**src/rtl/ex_mem_pkg.sv**
```systemverilog
// Shared types for the EX->MEM pipeline stage.
// Entry layout and occupancy encoding.
package ex_mem_pkg;

  localparam int DATA_W_DEF = 16;
  localparam int REG_W_DEF  = 8;

  typedef struct packed {
    logic                  mwe;
    logic                  mux;
    logic                  rwe;
    logic [DATA_W_DEF-1:0] res;
    logic [DATA_W_DEF-1:0] datb;
    logic [REG_W_DEF-1:0]  creg;
  } ex_mem_entry_t;

  typedef enum logic [1:0] {
    EMPTY = 2'd0,
    ONE   = 2'd1,
    TWO   = 2'd2
  } occ_state_t;

endpackage

```
**src/rtl/pipe_skid_buffer.sv**
```systemverilog
// Generic 2-entry valid/ready skid buffer with stall and flush.
// in_ready is a pure function of the registered occupancy.
module pipe_skid_buffer
  import ex_mem_pkg::*;
#(
  parameter int PAYLOAD_W = 8
) (
  input  logic                 clk,
  input  logic                 rst,
  input  logic                 stall,
  input  logic                 flush,
  input  logic                 in_valid,
  output logic                 in_ready,
  input  logic [PAYLOAD_W-1:0] in_data,
  output logic                 out_valid,
  input  logic                 out_ready,
  output logic [PAYLOAD_W-1:0] out_data
);

  occ_state_t state, state_nxt;
  logic [PAYLOAD_W-1:0] head, skid;
  logic acc, drn;
  logic head_from_in, head_from_skid, skid_ld;

  assign acc = in_valid & in_ready & ~stall & ~flush;
  assign drn = out_valid & out_ready & ~stall & ~flush;

  always_ff @(posedge clk) begin
    if (rst) state <= EMPTY;
    else     state <= state_nxt;
  end

  always_comb begin
    state_nxt = state;
    if (flush) begin
      state_nxt = EMPTY;
    end else begin
      unique case (state)
        EMPTY: if (acc) state_nxt = ONE;
        ONE: begin
          if (acc && !drn)      state_nxt = TWO;
          else if (drn && !acc) state_nxt = EMPTY;
        end
        TWO:     if (drn) state_nxt = ONE;
        default: state_nxt = EMPTY;
      endcase
    end
  end

  always_comb begin
    in_ready  = 1'b1;
    out_valid = 1'b0;
    unique case (state)
      EMPTY: begin
        in_ready  = 1'b1;
        out_valid = 1'b0;
      end
      ONE: begin
        in_ready  = 1'b1;
        out_valid = 1'b1;
      end
      TWO: begin
        in_ready  = 1'b0;
        out_valid = 1'b1;
      end
      default: begin
        in_ready  = 1'b1;
        out_valid = 1'b0;
      end
    endcase
  end

  // acc/drn already exclude stall and flush, so payload holds then
  assign head_from_in   = acc & ((state == EMPTY) |
                                 ((state == ONE) & drn));
  assign head_from_skid = drn & (state == TWO);
  assign skid_ld        = acc & ~drn & (state == ONE);

  always_ff @(posedge clk) begin
    if (rst) begin
      head <= '0;
      skid <= '0;
    end else begin
      if (head_from_skid)    head <= skid;
      else if (head_from_in) head <= in_data;
      if (skid_ld)           skid <= in_data;
    end
  end

  assign out_data = head;

endmodule

```
**src/rtl/ex_mem_pipe_stage.sv**
```systemverilog
// EX->MEM pipeline stage: skid-buffered handshake, flush, forwarding tap.
// Packs the entry fields, then gates enables and derives forwarding.
module ex_mem_pipe_stage
  import ex_mem_pkg::*;
#(
  parameter int DATA_W = DATA_W_DEF,
  parameter int REG_W  = REG_W_DEF
) (
  input  logic              clk,
  input  logic              rst,
  input  logic              in_valid,
  output logic              in_ready,
  input  logic              in_mwe,
  input  logic              in_mux,
  input  logic              in_rwe,
  input  logic [DATA_W-1:0] in_res,
  input  logic [DATA_W-1:0] in_datb,
  input  logic [REG_W-1:0]  in_creg,
  input  logic              stall,
  input  logic              flush,
  output logic              out_valid,
  input  logic              out_ready,
  output logic              out_mwe,
  output logic              out_rwe,
  output logic              out_mux,
  output logic [DATA_W-1:0] out_res,
  output logic [DATA_W-1:0] out_datb,
  output logic [REG_W-1:0]  out_creg,
  output logic              fwd_rwe,
  output logic [REG_W-1:0]  fwd_reg,
  output logic [DATA_W-1:0] fwd_data
);

  localparam int PW = 3 + 2 * DATA_W + REG_W;

  logic [PW-1:0] in_data, head;
  logic h_mwe, h_rwe;

  // same field order as ex_mem_entry_t
  assign in_data = {in_mwe, in_mux, in_rwe,
                    in_res, in_datb, in_creg};

  pipe_skid_buffer #(
    .PAYLOAD_W(PW)
  ) u_skid (
    .clk      (clk),
    .rst      (rst),
    .stall    (stall),
    .flush    (flush),
    .in_valid (in_valid),
    .in_ready (in_ready),
    .in_data  (in_data),
    .out_valid(out_valid),
    .out_ready(out_ready),
    .out_data (head)
  );

  assign {h_mwe, out_mux, h_rwe,
          out_res, out_datb, out_creg} = head;

  assign out_mwe  = out_valid & h_mwe;
  assign out_rwe  = out_valid & h_rwe;
  assign fwd_rwe  = out_valid & h_rwe & ~out_mux;
  assign fwd_reg  = out_creg;
  assign fwd_data = out_res;

endmodule

```
**config.mk**
```make
export PLATFORM = ihp-sg13g2
export DESIGN_NAME = ex_mem_pipe_stage
export DESIGN_NICKNAME = d
export VERILOG_FILES = /design/src/rtl/ex_mem_pkg.sv /design/src/rtl/pipe_skid_buffer.sv /design/src/rtl/ex_mem_pipe_stage.sv
export SDC_FILE = /design/constraint.sdc
export NUM_CORES = 1
export LEC_CHECK = 0
export BUFFER_PORTS_ARGS = -buffer_cell sg13g2_buf_2
export CORE_MARGIN = 20
export CORE_UTILIZATION = 25
export DETAILED_ROUTE_END_ITERATION = 12
export SYNTH_ARGS = -nofsm -noshare
export SYNTH_HDL_FRONTEND = slang
export SYNTH_SLANG_ARGS = --single-unit
```
**constraint.sdc**
```tcl
create_clock -name clk -period 1.2 [get_ports clk]
set_input_delay 0.18 -clock clk [delete_from_list [all_inputs] [get_ports clk]]
set_output_delay 0.18 -clock clk [all_outputs]
set_load 0.05 [all_outputs]
```
**Yosys cells after proc, flatten, opt, wreduce, memory -nomap -nowiden**

Index checks and enable logic that the tools add are counted.

- Bits in registers: 88
- Input bits: 49
- Logic and storage cells: 45

- Eq/ne operators: 5
- Multiplexer cells: 9
- Bitwise gates (word level): 19
- Reduce and logical (&&, ||, !) cells: 9

Operators by type and width:

| operator | number |
|---|---|
| 2-to-1 mux 43 bit | 2 |
| AND 1 bit | 14 |
| 2-to-1 mux 2 bit | 4 |
| one-hot mux 2 bit (3 select lines) | 1 |
| != test 2 x 1 -> 1 bit (second input constant) | 2 |
| inverter 1 bit | 4 |
| OR reduction 2 bit | 2 |
| != test 3 x 1 -> 1 bit (second input constant) | 1 |
| AND reduction 3 bit | 1 |
| == test 2 x 1 -> 1 bit (second input constant) | 1 |
| == test 2 bit (second input constant) | 1 |
| logical AND 1 bit | 2 |
| zero test 1 bit | 2 |
| zero test 2 bit | 1 |
| 2-to-1 mux 1 bit | 2 |
| nonzero test 2 bit | 1 |
| OR 1 bit | 1 |

**Logic depth before layout (Yosys ltp)**

Gate-level depths: netlist (run 1).

- Depth after elaboration: 11
- Depth in mapped cells: 8
- Gate-level depth less buffers: 5

**Modules after synthesis**

From an unflattened synthesis (run 1), not the netlist that was laid out.

- Cell total of the unflattened synthesis: 487
- Area, all modules: 8,981.2 µm²

Modules (own cells, without submodules):

| module | times used | cells an instance | area each (µm²) | seq. area each (µm²) |
|---|---|---|---|---|
| pipe_skid_buffer | 1 | 460 | 8,774.4 | 4,311.0 |
| ex_mem_pipe_stage | 1 | 27 | 206.8 | 0.0 |

**Least setup slack after synthesis (run 1)**

OpenSTA, ideal clock, no wires.

- Path type: register -> output
- From: register u_skid.state[1]
- To: output fwd_rwe
- Arrival: 1.502 ns
- Path slack: -0.482 ns
- Cell stages (with the launch flop): 6
- Buffers on the path: 0
- Path through: dfrbpq_1 nor2b_1 inv_1 nand2b_1 and2_1 nor2b_1

- Cells in the longest elaborated chain, start to end: 5
- Elaborated cells between the ends (all ways): 6

RTL lines:

| element | RTL line | text |
|---|---|---|
| start: declaration | pipe_skid_buffer.sv:20 | `occ_state_t state, state_nxt;` |
| start signal: assignment | pipe_skid_buffer.sv:30 | `else state <= state_nxt;` |
| == test 2 bit / == test 2 x 1 -> 1 bit (equally long branches) | pipe_skid_buffer.sv:53 | `unique case (state)` |
| OR reduction 2 bit (no source line) (*) | -- |  |
| 2-to-1 mux 1 bit (*) | pipe_skid_buffer.sv:53 |  |
| named net out_valid | ex_mem_pipe_stage.sv:21 | `output logic out_valid,` |
| AND 1 bit (*) | -- |  |
| named net out_rwe | ex_mem_pipe_stage.sv:24 | `output logic out_rwe,` |
| AND 1 bit (*) | ex_mem_pipe_stage.sv:63 | `assign fwd_rwe = out_valid & h_rwe & ~out_mux;` |
| end: declaration | ex_mem_pipe_stage.sv:29 | `output logic fwd_rwe,` |

Mark *: on every way through the listed nets, which the timed path passes. The rest lies on a longest branch.

**Worst setup path after layout (run 1)**

- From: register u_skid.state[1]
- To: output fwd_rwe

- Cells in the longest elaborated chain, start to end: 5
- Elaborated cells between the ends (all ways): 6

RTL lines:

| element | RTL line |
|---|---|
| == test 2 bit / == test 2 x 1 -> 1 bit (equally long branches) | pipe_skid_buffer.sv:53 |
| OR reduction 2 bit (no source line) (*) | -- |
| 2-to-1 mux 1 bit (*) | pipe_skid_buffer.sv:53 |
| AND 1 bit (*) (2 in a row) | ex_mem_pipe_stage.sv:63 |

Every way passes the cells marked *; elsewhere a longest branch is shown, timed or not.

==> impl_metrics.csv, run 1 <==
group,metric,value,unit
status,outcome,"finished with violations",
status,violations,"max-fanout violations, negative setup slack",
clock_tree,root_buffer,"buf_8",
floorplan,die_y,232,um
pwr,p_leak,1580,nW
synthesis,synth_commonest_cells,"dfrbpq_1 (88), nand2_1 (86), buf_1 (79)",
worst_setup_path,endpoint_kind,"output port",
sta,hold_slack,0.0571,ns
worst_setup_path,cp_slowest_cell,"dfrbpq_2",
clock_tree,cts.sinks,88,
clock_tree,cts_buffers,17,
sta,fmax,0.801,GHz
placement,place_ws,0.00894,ns
hold_path,worstHoldEndpoint,"u_skid.skid[13]$_SDFFE_PP0P_",
sta,setup_ws,-0.0479,ns
placement,hpwl,15.7,mm
pwr,power.internal,6.42,mW
clock_tree,cts_max_level,4,
pwr,p_sw_frac,0.192,
worst_setup_path,worstRegToRegCells,9,
sta,rsz0062_at_grt,"yes",
worst_setup_path,ff2ff_setup_slack,-0.02,ns
route,viasPerCell,5.22,
worst_setup_path,timing.rr.end,"u_skid.out_data[39]$_SDFFE_PP0P_",
floorplan,die_area,0.0540,mm^2
sta,post-route-min-period,1.25,ns
route,wl,20.8,mm
grt,grtUsagemetal3,0.0787,
worst_setup_path,worstPathRequired,1.02,ns
hold_path,min_path_cells,3,
pwr,power.share.combinational,0.096,
placement,numPortBuffers,118,
clock_tree,postCtsHoldBufs,0,
sta,setup_tns,-0.124,ns
final_layout,areaGrowthSynthToFinish,31.9,%
sta,worst_pin_slew,0.269,ns
clock_tree,clkSlewWorstSetupHoldPaths,0.03,ns
pwr,p_sw,1.53,mW
synthesis,avgSynthCellArea,17.6,um^2
route,first_pass_iters,4,
synthesis,synth_top_flop_cell,"dfrbpq_1",
synthesis,synthDistinctLibCells,26,
synthesis,syn-cell-area,0.00926,mm^2
synthesis,ys_warn_count,1,
worst_setup_path,slowest_delay,0.19,ns
floorplan,ios,119,
placement,place.gp.congestion,0.508,
sta,hold_violations,0,
floorplan,row_count,50,
grt,antenna_found_initial,0,
sta,drv_fanout,1,
grt,grt_pass1_vias,4150,
pwr,ir_worst_vdd,11.4,mV
flow_run,maxCapViolations,0,
floorplan,die_w,232,um
pwr,p_total,7.95,mW
grt,top_usage_layer,"Metal2",
grt,gr-usage-metal2,0.130,
final_layout,finalNetCount,789,
final_layout,drive_above_1_share,0.420,
floorplan,start_util,0.255,
worst_setup_path,path_common_cell,"nor2b_2",
synthesis,yosys.area.top_type_share,0.465,
worst_setup_path,critical_path_arrival,1.07,ns
grt,grt_pass1_wl,30.7,mm
route,vias,3931,
clock_tree,clk-insertion-delay-late,0.31,ns
sta,fin_worst_skew,0.00756,ns
worst_setup_path,cp_cell_sequence,"buf_2, nor2b_2, nand2b_2, and2_2, nor2b_2, buf_8",
hold_path,hp-class,"in2reg",
hold_path,hp-start,"in_datb[5]",
synthesis,synth_top_cells_by_area,"dfrbpq_1 (47%), mux2_1 (8.4%), nor3_2 (7.1%)",
final_layout,diodes,0,
final_layout,final_util,0.337,
route,antenna_left,0,
worst_setup_path,critPathMaxFanout,3,
synthesis,synth_top_area_cell,"dfrbpq_1",
route,wl_per_cell,27.6,um
pwr,p_clk_frac,0.388,
clock_tree,cts_tree,"built",
synthesis,post-synth-top-count-cell,"dfrbpq_1",
worst_setup_path,crit_type,"reg2out",
clock_tree,clockBufferDepth,2,
synthesis,syn_inst,527,
sta,setup_viol,11,
grt,grt_max_degree,17,
sta,final_max_slew_viol_count,0,
pwr,power_density,651,mW/mm^2
worst_setup_path,critPathLaunchType,"flip-flop",
floorplan,tap_cells,0,
worst_setup_path,worstReg2RegStart,"u_skid.state[1]$_SDFFE_PP0P_",
sta,max-slew-margin-rel,0.893,
sta,fin_crit_sh,1.04,
grt,overflow,0,
synthesis,ys_ff_latch,88,
grt,grt_use_metal4,0,
route,drcViolationCount,0,
grt,grtUsageTotal,0.0507,
pwr,seq_power_share,0.516,
route,initialDrtViolationCount,147,
synthesis,ys_seq_area_frac,0.465,
floorplan,coreArea,0.0363,mm^2
-- kinds of logic after synthesis --
group	Yosys count	synth area share
AOI/OAI and AO/OA	93	0.115
xor gates and xnor gates	1	0.00157
buffers and inverters	112	0.132
DFF	88	0.465
muxes	43	0.0842
other	1	0.000784
and+or+nand+nor	189	0.201
-- timing repair --
| item | CTS | global route |
|---|---|---|
| resized for setup | 38 | 50 |
| endpoints found under the setup margin | 4 | 71 |
| gates cloned | 0 | 0 |
| pin swaps | 3 | 4 |
| setup buffers | 11 | 13 |
-- worst max-delay path, delay by kind of cell (launching register included) --
family,cells,cell delay [ns]
DFF,1,0.19
and+or+nand+nor,4,0.39
buffers and inverters,2,0.18
-- final cells by class --
class	instances	area (um^2)
clock inverters	8	43.5
inverters	2	16.3
repair buffers	217	2340
flip-flops and latches	88	4310
clock buffers	24	800
fillers	2355	24100
tie cells	88	639
multi-input cells	326	4060
-- how the worst max path moves through the flow --
stage / start / to / cells after the start
6_report: u_skid.state[1]$_SDFFE_PP0P_ / fwd_rwe / 6
3_3_place_gp: out_ready / u_skid.out_data[40]$_SDFFE_PP0P_ / 8
3_5_place_dp: out_ready / u_skid.out_data[40]$_SDFFE_PP0P_ / 8
5_1_grt: u_skid.state[1]$_SDFFE_PP0P_ / fwd_rwe / 6
2_1_floorplan: u_skid.state[1]$_SDFFE_PP0P_ / fwd_rwe / 5
4_1_cts: u_skid.state[1]$_SDFFE_PP0P_ / fwd_rwe / 6
-- power by group through the flow --
stage                     logic (mW)  clock network, mW  registers [mW]
after floorplan                0.523                  0            4.12
after global placement         0.698                  0            4.14
after detailed placement       0.700                  0            4.14
after CTS                      0.726               3.16            4.10
after global routing           0.825               3.27            4.11
final                          0.766               3.09            4.10
-- flip-flops by register name (all words and copies together) (netlist names) --
signal / flops
u_skid.state: 2
u_skid.skid: 43
u_skid.out_data: 43
-- cells in the final DEF, fill, tap and decap left out, types with 2 or more instances in the layout --
master	count
dfrbpq_2	2
a21oi_2	42
or2_1	2
nor2b_2	3
nand2_1	86
buf_2	127
tiehi	88
nor3_1	3
buf_4	14
a21oi_1	47
mux2_1	43
nand2b_1	2
o21ai_1	3
buf_8	23
nor3_2	83
buf_1	59
dfrbpq_1	86
inv_1	9
nor2b_1	2
buf_16	18
and2_2	2
-- per-stage QoR --
stage	std cells	cell area [um^2]
4_1_cts	743	11800
2_1_floorplan	614	9910
3_3_place_gp	700	10600
5_1_grt	753	12200
3_5_place_dp	700	10600
6_report	753	12200
-- routing by layer --
| metal | up-vias | wire length, um |
|---|---|---|
| Metal5 | - | 0 |
| Metal4 | 0 | 113 |
| Metal2 | 1735 | 12000 |
| Metal3 | 34 | 8640 |
| Metal1 | 2162 | - |
Power figures use the tool's default switching activity.
==> run 2, diff against run 1 <==
Settings changed: BUFFER_PORTS_ARGS -buffer_cell sg13g2_buf_2 to -buffer_cell sg13g2_buf_4, CTS_BUF_LIST set to sg13g2_buf_16, PLACE_DENSITY set to 0.41.
==> impl_metrics.csv, run 2 (synthesis results as in run 1) <==
group,metric,value,unit
route,drt-metal2-wl,11.0,mm
route,wl,20.7,mm
grt,antenna_found_initial,0,
floorplan,tap_cells,0,
sta,fin_worst_skew,0.0175,ns
sta,setup_viol,0,
hold_path,min_path_cells,3,
placement,place_ws,-0.0259,ns
pwr,ir_worst_vdd,13.5,mV
floorplan,row_count,50,
grt,grtUsageTotal,0.0517,
clock_tree,cts_buffers,17,
clock_tree,cts.sinks,88,
route,first_pass_iters,4,
hold_path,worstHoldEndpoint,"u_skid.skid[2]$_SDFFE_PP0P_",
grt,grt_pass1_vias,4347,
clock_tree,clk-insertion-delay-late,0.23,ns
clock_tree,cts_max_level,4,
flow_run,maxCapViolations,0,
worst_setup_path,ff2ff_setup_slack,0.02,ns
sta,hold_violations,0,
clock_tree,root_buffer,"buf_16",
final_layout,final_common_cell,"buf_4",
pwr,power_density,640,mW/mm^2
worst_setup_path,crit_type,"reg2reg",
final_layout,final-seq-area,0.00431,mm^2
floorplan,ios,119,
route,wl_per_cell,28.3,um
worst_setup_path,endpoint_kind,"flip-flop",
worst_setup_path,timing.rr.end,"u_skid.out_data[10]$_SDFFE_PP0P_",
route,vias,3805,
worst_setup_path,critPathLaunchType,"flip-flop",
final_layout,drive_above_1_share,0.392,
worst_setup_path,worstRegToRegCells,7,
placement,numPortBuffers,118,
hold_path,hp-class,"in2reg",
sta,drv_fanout,1,
grt,overflow,0,
placement,place.gp.congestion,0.523,
route,viasPerCell,5.19,
worst_setup_path,critical_path_arrival,1.29,ns
floorplan,die_y,232,um
floorplan,coreArea,0.0363,mm^2
route,initialDrtViolationCount,116,
clock_tree,clockBufferDepth,2,
final_layout,multiInputGateArea,0.00387,mm^2
worst_setup_path,critPathMaxFanout,8,
final_layout,fill_cells,2373,
floorplan,die_w,232,um
clock_tree,cts_tree,"built",
route,metal4WireLength,45,um
worst_setup_path,worstPathRequired,1.31,ns
grt,grt_pass1_wl,31.0,mm
worst_setup_path,worstReg2RegStart,"u_skid.state[1]$_SDFFE_PP0P_",
route,drcViolationCount,0,
sta,max-slew-margin-rel,0.898,
sta,worst_pin_slew,0.256,ns
status,outcome,"finished with violations",
sta,final_max_slew_viol_count,0,
clock_tree,clkSlewWorstSetupHoldPaths,0.03,ns
floorplan,die_area,0.0540,mm^2
route,route.metal3.wl,9.71,mm
sta,fin_crit_sh,0.983,
final_layout,diodes,0,
sta,fmax,0.848,GHz
grt,grt_max_degree,17,
floorplan,start_util,0.255,
final_layout,areaGrowthSynthToFinish,34.0,%
status,violations,"max-fanout violations",
pwr,p_leak,1570,nW
placement,hpwl,16.6,mm
sta,hold_slack,0.125,ns
route,antenna_left,0,
final_layout,finalNetCount,776,
sta,post-route-min-period,1.18,ns
sta,rsz0062_at_grt,"yes",
sta,setup_ws,0.0208,ns
hold_path,hp-start,"in_creg[2]",
placement,place_area,0.0112,mm^2
final_layout,mostFrequentLayoutCells,"buf_4 (124), tiehi (88), nand2_1 (86), dfrbpq_1 (86), nor3_2 (58)",
final_layout,postLayoutCellArea,0.0124,mm^2
## run 2: layout make-up
class / count / area share
multi-input cells: 326 / 0.312
clock buffers: 17 / 0.0621
repair buffers: 204 / 0.222
tie cells: 88 / 0.0515
flip-flops and latches: 88 / 0.348
clock inverters: 8 / 0.00351
inverters: 2 / 0.00132
## run 2: worst max-delay path by stage
stage | startpoint | endpoint | cells after the start
2_1_floorplan | u_skid.state[1]$_SDFFE_PP0P_ | fwd_rwe | 5
3_3_place_gp | flush | u_skid.out_data[10]$_SDFFE_PP0P_ | 6
3_5_place_dp | out_ready | u_skid.out_data[8]$_SDFFE_PP0P_ | 7
4_1_cts | u_skid.state[1]$_SDFFE_PP0P_ | fwd_rwe | 6
5_1_grt | u_skid.state[1]$_SDFFE_PP0P_ | fwd_rwe | 6
6_report | u_skid.state[1]$_SDFFE_PP0P_ | u_skid.out_data[10]$_SDFFE_PP0P_ | 7
## run 2: worst max-delay path, stage by stage, from the launching register on
cell and delay (ns):
dfrbpq_2 0.21, nor2b_2 0.15, buf_1 0.11, a22oi_1 0.15, buf_8 0.14, buf_2 0.14, nor3_2 0.14, nor3_2 0.05
## run 2: where the power goes
group | internal [mW] | switching [mW] | total (mW)
logic | 0.340 | 0.466 | 0.805
clock network | 2.06 | 0.965 | 3.03
registers | 4.07 | 0.0478 | 4.11
## run 2: through the flow
stage                     cells  TNS [ns]  utilization  power (mW)
final                       733         0        0.342        7.95
after global routing        733    -0.152        0.342        8.24
after CTS                   727    -0.107        0.336        8.03
after detailed placement    695    -0.174        0.310        4.94
after global placement      695   -0.0157        0.310        4.94
after floorplan             614    -0.109            -        4.65
## run 2: layer usage
| metal | GRT usage | up-vias | part of all wire |
|---|---|---|---|
| Metal2 | 0.120 | 1678 | 0.53 |
| Metal4 | 0 | 0 | 0.0022 |
| Metal1 | - | 2116 | - |
| Metal5 | 0 | - | 0 |
| Metal3 | 0.0898 | 11 | 0.47 |
## run 2: what timing repair did
| item | 4_1_cts | 5_1_grt |
|---|---|---|
| pin swaps | 1 | 1 |
| hold buffers | 0 | 0 |
| resized for setup | 8 | 28 |
| setup endpoints to repair | 10 | 21 |
| setup buffers | 7 | 6 |
